File: src/rtl/gemv_stream.sv
// Streaming GEMV engine: y = requant(W*x + b), one int8 result per row.
// x is buffered once per job; each row then streams a bias and T weight
// tiles through TILE_SIZE parallel MAC lanes, followed by a rounding,
// saturating right-shift requantisation and a valid/ready result beat.
//
// state    | meaning
// ---------+-----------------------------------------------------------
// IDLE     | waiting for start; bad cfg pulses err/done here
// LOAD_X   | accepting T x tiles into the x buffer
// BIAS     | accepting this row's bias into the accumulator
// MAC      | accepting T weight tiles, one dot-product tile per beat
// REQUANT  | ReLU, round, shift and saturate into y_data
// OUTPUT   | holding the result until the consumer takes it
// DONE     | one-cycle end-of-job pulse
module gemv_stream #(
    parameter int DATA_WIDTH = 8,
    parameter int MAX_ROWS   = 128,
    parameter int MAX_COLS   = 128,
    parameter int TILE_SIZE  = 8,
    parameter int ACC_WIDTH  = 32
) (
    input  logic                            clk,
    input  logic                            reset_n,
    input  logic                            start,
    input  logic [$clog2(MAX_ROWS+1)-1:0]   rows_cfg,
    input  logic [$clog2(MAX_COLS+1)-1:0]   cols_cfg,
    input  logic                            relu_en,
    input  logic [4:0]                      shift,
    input  logic                            x_valid,
    output logic                            x_ready,
    input  logic [TILE_SIZE*DATA_WIDTH-1:0] x_data,
    input  logic                            w_valid,
    output logic                            w_ready,
    input  logic [TILE_SIZE*DATA_WIDTH-1:0] w_data,
    input  logic                            b_valid,
    output logic                            b_ready,
    input  logic [DATA_WIDTH-1:0]           b_data,
    output logic                            y_valid,
    input  logic                            y_ready,
    output logic [DATA_WIDTH-1:0]           y_data,
    output logic                            y_last,
    output logic                            busy,
    output logic                            done,
    output logic                            err
);

    localparam int DW        = DATA_WIDTH;
    localparam int PW        = 2 * DATA_WIDTH;
    localparam int RW        = $clog2(MAX_ROWS + 1);
    localparam int CW        = $clog2(MAX_COLS + 1);
    localparam int MAX_TILES = (MAX_COLS + TILE_SIZE - 1) / TILE_SIZE;
    localparam int TW        = $clog2(MAX_TILES + 1);
    localparam int IW        = (MAX_TILES > 1) ? $clog2(MAX_TILES) : 1;
    localparam int LW        = $clog2(TILE_SIZE + 1);
    localparam int TDW       = TILE_SIZE * DATA_WIDTH;

    localparam logic signed [ACC_WIDTH:0] SAT_MAX = (ACC_WIDTH+1)'(2**(DATA_WIDTH-1) - 1);
    localparam logic signed [ACC_WIDTH:0] SAT_MIN = (ACC_WIDTH+1)'(-(2**(DATA_WIDTH-1)));

    typedef enum logic [2:0] {
        S_IDLE, S_LOAD_X, S_BIAS, S_MAC, S_REQUANT, S_OUTPUT, S_DONE
    } state_t;

    state_t                       state;
    logic [RW-1:0]                rows_left;
    logic [TW-1:0]                tiles_q;
    logic [TW-1:0]                tile_left;
    logic [IW-1:0]                tile_idx;
    logic [LW-1:0]                last_lanes;
    logic                         relu_q;
    logic [4:0]                   shift_q;
    logic signed [ACC_WIDTH-1:0]  acc;
    logic [TDW-1:0]               x_buf [MAX_TILES];

    logic                         cfg_ok;
    logic [CW:0]                  cols_round;
    logic [TW-1:0]                tiles_calc;
    logic [LW-1:0]                lanes_calc;
    logic [TILE_SIZE-1:0]         lane_ok;
    logic [TDW-1:0]               x_masked;
    logic [DW-1:0]                wl;
    logic [DW-1:0]                xl;
    logic [PW-1:0]                prod;
    logic signed [ACC_WIDTH-1:0]  tile_sum;
    logic signed [ACC_WIDTH:0]    v_ext;
    logic signed [ACC_WIDTH:0]    rnd;
    logic signed [ACC_WIDTH:0]    v_rnd;
    logic signed [ACC_WIDTH:0]    v_sh;
    logic [DW-1:0]                y_next;

    // Readies and busy come straight from the state register, never from valids.
    assign x_ready = (state == S_LOAD_X);
    assign b_ready = (state == S_BIAS);
    assign w_ready = (state == S_MAC);
    assign busy    = (state != S_IDLE);

    // Config validation and per-job tile geometry derived from cols_cfg.
    always_comb begin
        cfg_ok     = (rows_cfg != '0) && (rows_cfg <= RW'(MAX_ROWS)) &&
                     (cols_cfg != '0) && (cols_cfg <= CW'(MAX_COLS));
        cols_round = {1'b0, cols_cfg} + (CW+1)'(TILE_SIZE - 1);
        tiles_calc = TW'(cols_round / (CW+1)'(TILE_SIZE));
        lanes_calc = LW'((cols_cfg - CW'(1)) % CW'(TILE_SIZE)) + LW'(1);
    end

    // Lanes past cols_cfg in the final tile contribute nothing.
    always_comb begin
        lane_ok  = '0;
        x_masked = '0;
        for (int i = 0; i < TILE_SIZE; i++) begin
            lane_ok[i] = (tile_left != '0) || (LW'(i) < last_lanes);
            x_masked[i*DW +: DW] = lane_ok[i] ? x_data[i*DW +: DW] : '0;
        end
    end

    // Tile dot product: sign-extended 16-bit products summed at accumulator width.
    always_comb begin
        tile_sum = '0;
        wl       = '0;
        xl       = '0;
        prod     = '0;
        for (int i = 0; i < TILE_SIZE; i++) begin
            wl       = lane_ok[i] ? w_data[i*DW +: DW] : '0;
            xl       = x_buf[tile_idx][i*DW +: DW];
            prod     = {{DW{wl[DW-1]}}, wl} * {{DW{xl[DW-1]}}, xl};
            tile_sum = tile_sum + {{(ACC_WIDTH-PW){prod[PW-1]}}, prod};
        end
    end

    // Requantisation one bit wider than acc so the rounding add cannot overflow.
    always_comb begin
        v_ext = (relu_q && acc[ACC_WIDTH-1]) ? '0 : {acc[ACC_WIDTH-1], acc};
        rnd   = '0;
        if (shift_q != 5'd0) begin
            rnd = (ACC_WIDTH+1)'(1) << (shift_q - 5'd1);
        end
        v_rnd = v_ext + rnd;
        v_sh  = v_rnd >>> shift_q;
        if (v_sh > SAT_MAX) begin
            y_next = DW'(SAT_MAX);
        end else if (v_sh < SAT_MIN) begin
            y_next = DW'(SAT_MIN);
        end else begin
            y_next = v_sh[DW-1:0];
        end
    end

    // x buffer capture during LOAD_X, masked lanes stored as zero.
    always_ff @(posedge clk or negedge reset_n) begin
        if (!reset_n) begin
            for (int t = 0; t < MAX_TILES; t++) begin
                x_buf[t] <= '0;
            end
        end else if (state == S_LOAD_X && x_valid) begin
            x_buf[tile_idx] <= x_masked;
        end
    end

    // Job sequencing FSM with registered result and status outputs.
    always_ff @(posedge clk or negedge reset_n) begin
        if (!reset_n) begin
            state      <= S_IDLE;
            rows_left  <= '0;
            tiles_q    <= '0;
            tile_left  <= '0;
            tile_idx   <= '0;
            last_lanes <= '0;
            relu_q     <= 1'b0;
            shift_q    <= '0;
            acc        <= '0;
            y_valid    <= 1'b0;
            y_data     <= '0;
            y_last     <= 1'b0;
            done       <= 1'b0;
            err        <= 1'b0;
        end else begin
            done <= 1'b0;
            err  <= 1'b0;
            case (state)
                S_IDLE: begin
                    if (start) begin
                        if (cfg_ok) begin
                            rows_left  <= rows_cfg - RW'(1);
                            tiles_q    <= tiles_calc;
                            tile_left  <= tiles_calc - TW'(1);
                            tile_idx   <= '0;
                            last_lanes <= lanes_calc;
                            relu_q     <= relu_en;
                            shift_q    <= shift;
                            state      <= S_LOAD_X;
                        end else begin
                            err  <= 1'b1;
                            done <= 1'b1;
                        end
                    end
                end
                S_LOAD_X: begin
                    if (x_valid) begin
                        if (tile_left == '0) begin
                            state <= S_BIAS;
                        end else begin
                            tile_left <= tile_left - TW'(1);
                            tile_idx  <= tile_idx + IW'(1);
                        end
                    end
                end
                S_BIAS: begin
                    if (b_valid) begin
                        acc       <= {{(ACC_WIDTH-DW){b_data[DW-1]}}, b_data};
                        tile_left <= tiles_q - TW'(1);
                        tile_idx  <= '0;
                        state     <= S_MAC;
                    end
                end
                S_MAC: begin
                    if (w_valid) begin
                        acc <= acc + tile_sum;
                        if (tile_left == '0) begin
                            state <= S_REQUANT;
                        end else begin
                            tile_left <= tile_left - TW'(1);
                            tile_idx  <= tile_idx + IW'(1);
                        end
                    end
                end
                S_REQUANT: begin
                    y_data  <= y_next;
                    y_valid <= 1'b1;
                    y_last  <= (rows_left == '0);
                    state   <= S_OUTPUT;
                end
                S_OUTPUT: begin
                    if (y_ready) begin
                        y_valid <= 1'b0;
                        y_last  <= 1'b0;
                        if (rows_left == '0) begin
                            done  <= 1'b1;
                            state <= S_DONE;
                        end else begin
                            rows_left <= rows_left - RW'(1);
                            state     <= S_BIAS;
                        end
                    end
                end
                S_DONE: begin
                    state <= S_IDLE;
                end
                default: begin
                    state <= S_IDLE;
                end
            endcase
        end
    end

endmodule
File: config.mk
export PLATFORM = asap7
export DESIGN_NAME = gemv_stream
export DESIGN_NICKNAME = d
export VERILOG_FILES = /design/src/rtl/gemv_stream.sv
export SDC_FILE = /design/constraint.sdc
export NUM_CORES = 2
export LEC_CHECK = 0
export ABC_AREA = 0
export BUFFER_PORTS_ARGS = -buffer_cell BUFx2_ASAP7_75t_R
export CAP_MARGIN = 20
export CORE_AREA = 1 1 44.2 44.4
export CORNER = WC
export DETAILED_ROUTE_END_ITERATION = 8
export DIE_AREA = 0 0 45.2 45.4
export PLACE_DENSITY = 0.88
export SETUP_SLACK_MARGIN = 40.0
export SLEW_MARGIN = 20
export SYNTH_ARGS = -nofsm -noshare
export SYNTH_HDL_FRONTEND = slang
export SYNTH_SLANG_ARGS = --single-unit
export TNS_END_PERCENT = 1
File: constraint.sdc
# times in ps, capacitances in fF
create_clock -name clk -period 8950 [get_ports clk]
set_clock_uncertainty 10 [all_clocks]
set_input_delay 895 -clock clk [delete_from_list [all_inputs] [get_ports clk]]
set_output_delay 895 -clock clk [all_outputs]
set_load 2 [all_outputs]
## Yosys cells after proc, flatten, opt, wreduce, memory -nomap -nowiden

Index checks and enable logic that the tools add are counted.

- Bits in registers: 1103
- Latch bits: 0
- Memory bits (writable): 0
- Bits in read-only memories: 0
- Input bits: 165
- Output and inout bits: 16
- Logic and storage cells: 187
- Memories: 0

- Add/sub/neg operators: 19
- $mul: 8
- Divide/modulo/power cells: 0
- Order comparisons: 14
- Equal/unequal tests: 14
- Shift-type cells: 2
- Muxes and demuxes: 67
- Bitwise operators: 1
- Reductions and logical operators: 32

Operator list:

| kind | number |
|---|---|
| 1024-bit bitwise mux | 1 |
| 64-bit binary-select mux with 4-bit select | 1 |
| 64-bit demux with 4-bit select | 1 |
| 64-bit two-way mux | 3 |
| 8-bit two-way mux | 22 |
| 8-bit by 8-bit multiplier with 16-bit output | 8 |
| 33-bit two-way mux | 2 |
| 32-bit two-way mux | 2 |
| 32-bit one-hot mux with 2 select lines | 1 |
| 33-bit adder | 1 |
| 33-bit by 8-bit greater-than comparator with 1-bit output (second input constant) | 1 |
| 33-bit by 8-bit < comparator with 1-bit output (second input constant) | 1 |
| 1-bit by 5-bit left shift with 33-bit output (first input constant) | 1 |
| 33-bit by 5-bit >>> shifter with 33-bit output | 1 |
| 32-bit by 23-bit adder with 32-bit output | 1 |
| 5-bit two-way mux | 6 |
| 3-bit two-way mux | 9 |
| 4-bit two-way mux | 6 |
| 22-bit by 16-bit adder with 23-bit output | 1 |
| 21-bit by 16-bit adder with 22-bit output | 1 |
| 20-bit by 16-bit adder with 21-bit output | 1 |
| 19-bit by 16-bit adder with 20-bit output | 1 |
| 5-bit one-hot mux with 4 select lines | 1 |
| 5-bit by 1-bit subtractor with 5-bit output (second input constant) | 4 |
| 40 further kinds | 80 |

## Depth between registers and ports, before layout

- Word-level depth: 15
- Gate-level depth with buffers: 58
- Depth with buffers taken out: 45

## Worst setup path before layout

Ideal clock, no wire load.

- Path kind: input port to flip-flop
- Start point: in w_data[7]
- End point: reg acc[31]
- Library setup time: 34.2 ps
- Arrival: 3154.1 ps
- Data required time: 8905.8 ps
- Path slack: 5751.7 ps
- Stages: 34
- Buffers on the path: 2
- Cells stage by stage: AND2x2 > BUFx2 > BUFx2 > NAND2x1 > FAx1 > FAx1 > INVx1 > FAx1 > INVx1 > FAx1 > INVx1 > FAx1 > INVx1 > FAx1 > INVx1 > FAx1 > INVx1 > FAx1 > INVx1 > FAx1 > OA211x2 > AO221x1 > OA211x2 > OR4x1 > AND4x1 > OA211x2 > AO211x2 > OA211x2 > MAJx2 > OR4x1 > OA211x2 > XNOR2x2 > AO21x1 > OA21x2

- Longest elaborated chain between the ends: 12

Ends and longest elaborated chain:

| element | line | text |
|---|---|---|
| start, declared | 34 | `input logic [TILE_SIZE*DATA_WIDTH-1:0] w_data,` |
| 8-bit two-way mux | 123 | `wl = lane_ok[i] ? w_data[i*DW +: DW] : '0;` |
| 8-bit by 8-bit multiplier with 16-bit output | 125 | `prod = {{DW{wl[DW-1]}}, wl} * {{DW{xl[DW-1]}}, xl};` |
| 16-bit by 16-bit adder with 17-bit output | 126 | `tile_sum = tile_sum + {{(ACC_WIDTH-PW){prod[PW-1]}}, prod};` |
| 17-bit by 16-bit adder with 18-bit output | 126 |  |
| 18-bit by 16-bit adder with 19-bit output | 126 |  |
| 19-bit by 16-bit adder with 20-bit output | 126 |  |
| 20-bit by 16-bit adder with 21-bit output | 126 |  |
| 21-bit by 16-bit adder with 22-bit output | 126 |  |
| 22-bit by 16-bit adder with 23-bit output | 126 |  |
| 32-bit by 23-bit adder with 32-bit output | 217 | `acc <= acc + tile_sum;` |
| 32-bit two-way mux | 216 | `if (w_valid) begin` |
| 32-bit one-hot mux with 2 select lines | 179 | `case (state)` |
| end signal, assigned | 209 | `acc <= {{(ACC_WIDTH-DW){b_data[DW-1]}}, b_data};` |
| end signal, assigned | 217 |  |
| end, declared | 72 | `logic signed [ACC_WIDTH-1:0] acc;` |

No other way between the ends. The select of a mux whose other input is x is not followed.
A chain may end at the register's enable or synchronous reset.

## Worst setup path after layout

- Start point: in w_data[23]
- End point: reg acc[31]

- Longest elaborated chain between the ends: 11

Ends and longest elaborated chain:

| element | line |
|---|---|
| 8-bit two-way mux | 123 |
| 8-bit by 8-bit multiplier with 16-bit output | 125 |
| 17-bit by 16-bit adder with 18-bit output | 126 |
| 18-bit by 16-bit adder with 19-bit output | 126 |
| 19-bit by 16-bit adder with 20-bit output | 126 |
| 20-bit by 16-bit adder with 21-bit output | 126 |
| 21-bit by 16-bit adder with 22-bit output | 126 |
| 22-bit by 16-bit adder with 23-bit output | 126 |
| 32-bit by 23-bit adder with 32-bit output | 217 |
| 32-bit two-way mux | 216 |
| 32-bit one-hot mux with 2 select lines | 179 |

No other way between the ends. The select of a mux whose other input is x is not followed.

==> flow_summary.json <==
{
  "route.vias.total": 92700,
  "rows": 160,
  "drv_slew": 0,
  "period_minus_slack_ps": 3080,
  "hold_viol_final": 0,
  "hold_class": "flip-flop to flip-flop",
  "ioPinCount": 181,
  "fp.dieH_um": 45.4,
  "path_max_fanout": 11,
  "hold_start": "rows_left[7]$_DFFE_PN0P_",
  "cts-resized-gates": 0,
  "drc": 0,
  "worstSetupStartpoint": "w_data[23]",
  "cts_buffer_depth": 3,
  "drt_iter0_markers": 3235,
  "synthFlopType": "DFFASRHQNx1",
  "post-route-period-util_pct": 34.4,
  "cts_hold_buf": 0,
  "cp.buffers_inverters": 10,
  "max_slew_margin_pct": 3.35,
  "drive_gt1_share_pct": 22.0,
  "die_x_um": 45.2,
  "clk_latency_ps": 138,
  "status": "finished, final reports clean",
  "gr-total-overflow": 0,
  "fmax_mhz": 325,
  "grt_pass1_wl_um": 47400,
  "firstDrtPassIters": 5,
  "grt_max_degree": 93,
  "area_delta_synth_final_pct": 5.94,
  "synth_area_leaders": "DFFASRHQNx1 33%, FAx1 11%, AO21x1 9.1%",
  "gp_congestion": 0.633,
  "setup.worst_path.class": "input pin to flip-flop",
  "cts_buffers": 60,
  "slowest_stage": "FAx1",
  "cts_tree": "built",
  "htree_levels": 2,
  "synth_cell_types": 42,
  "maxCapViolCount": 0,
  "cts_sinks": 1103,
  "cts_setup_buffers": 0,
  "netlist_instances": 10000,
  "vias_per_cell": 8.20,
  "final_cell_mix": "1471 x INVx1, 1327 x AO21x1, 1213 x NOR2x1",
  "cp-start-kind": "input pin",
  "yosysSeqAreaShare_pct": 32.7,
  "final_common_cell": "INVx1",
  "syn_area_sq_um": 1280,
  "dieArea_sq_um": 2050,
  "final_util_pct": 72.7,
  "final_nets": 11700,
  "start_util_pct": 68.6,
  "cp.required_ps": 9038,
  "path_clk_slew_ps": 21,
  "drtAntennaViolNets": 0,
  "place_ws_ps": 5778,
  "grt_pass1_vias": 85100,
  "synth_area_leader_cell": "DFFASRHQNx1",
  "m2_length_um": 7820,
  "avgSynthCellArea_sq_um": 0.127,
  "finalSetupViolCount": 0,
  "end_kind": "flip-flop",
  "hpwl_um": 21700,
  "num_antenna_cells": 0,
  "cpPeakStageDelay_ps": 152,
  "layout_setup_ws_ps": 5870,
  "rr_startpoint": "tile_idx[0]$_DFFE_PN0P_",
  "path_common_cell": "FAx1",
  "tns_ps": 0,
  "async_flop_share_pct": 100,
  "fillerInstances": 8469,
  "core_sq_um": 1860,
  "tightest_slew_ps": 309,
  "path_delay_family": "adder cells",
  "ys_ff_latch": 1103,
  "wl_m4_um": 5690,
  "yosys_warnings": 1,
  "root_buffer": "BUFx16f",
  "arrival_ps": 3168,
  "netlist.area_leader.share_pct": 32.7,
  "route.detailed.wl_per_inst_um": 2.75,
  "grt_setup_unrepaired": "false",
  "port_buffers": 180,
  "wl_m3_um": 16300,
  "wirelength_um": 31100,
  "grt_use_total_pct": 17.9
}
-- flip-flops by register name (all words and copies together) (netlist names) --
signal	flops
state	3
rows_left	8
acc	32
y_last	1
tiles_q	5
tile_idx	4
last_lanes	4
y_valid	1
done	1
err	1
tile_left	5
relu_q	1
y_data	8
x_buf	1024
shift_q	5
-- worst paths after layout --
kind,endpoint,slack (ps),depth (start not counted)
setup / recovery,acc[31]$_DFFE_PN0P_,5870,40
hold / removal,rows_left[7]$_DFFE_PN0P_,73,1
setup reg to reg,acc[31]$_DFFE_PN0P_,5887,47
hold reg to reg,rows_left[7]$_DFFE_PN0P_,73,1
max in group asynchronous,x_buf[756]$_DFFE_PN0P_,7593,6
min in group asynchronous,x_buf[595]$_DFFE_PN0P_,767,1
-- synth_stat cells, drive strengths merged, types with 3 or more instances --
master        n
NOR3         10
AO22          7
OR3         192
AO222         3
BUF         719
AND3        413
AOI211        7
AND2        579
OA21        361
FA          661
AOI22        13
OR5          15
AO21       1328
AOI21        66
OA211       283
AND4         89
AO211        12
DFFASRHQN  1103
OAI22        38
MAJ          65
XOR2        126
OR4          84
INV        1478
NAND3         9
NOR2       1213
AO31          3
OA31          6
OAI21       175
OA22         24
AND5         22
XNOR2       358
AO32         22
OR2          97
OA33          4
NAND2       420
AO221        38
-- per-layer routing --
| layer | vias up | share of wire (%) | GRT usage, % |
|---|---|---|---|
| M1 | 31300 | - | - |
| M2 | 51000 | 25 | 39.3 |
| M3 | 9637 | 52 | 39.2 |
| M4 | 781 | 18 | 4.85 |
| M5 | 14 | 4.2 | 4.60 |
| M6 | 0 | 0.058 | 0 |
| M7 | - | 0 | 0 |
-- metrics by stage --
step	instances	cell area, sq um	hold WS [ps]
3_3_place_gp	11200	1310	70.2
5_1_grt	11300	1350	75.2
3_5_place_dp	11200	1310	71.4
6_report	11300	1350	73.0
2_1_floorplan	11200	1330	66.5
4_1_cts	11300	1350	71.4
-- cell families (layout without fill, tap and decap cells) --
| group | count (synthesis) | after routing | share of synthesized area [%] |
|---|---|---|---|
| adder cells (fa/ha/maj) | 726 | 726 | 11.2 |
| XOR/XNOR | 484 | 484 | 6.07 |
| AO/OA/AOI/OAI | 2394 | 2394 | 18.9 |
| buffers and inverters | 2197 | 1948 | 9.18 |
| AND/OR/NAND/NOR | 3143 | 3143 | 21.9 |
| flip-flops | 1103 | 1103 | 32.7 |
| other | 1 | 1103 | 0.00342 |
-- final cells by class --
class / instances / area (sq um) / area share (%)
clock buffers: 88 / 30.7 / 2.27
clock inverters: 25 / 3.02 / 0.223
inverters: 1478 / 64.8 / 4.78
multi-input cells: 6747 / 743 / 54.9
flip-flops and latches: 1103 / 418 / 30.9
well taps: 401 / 11.7 / 0.863
tie cells: 1103 / 48.2 / 3.56
repair buffers: 357 / 35.0 / 2.58
Power is not shown: default switching activity piles up to over one toggle a cycle in this logic, so the estimate is an artifact.
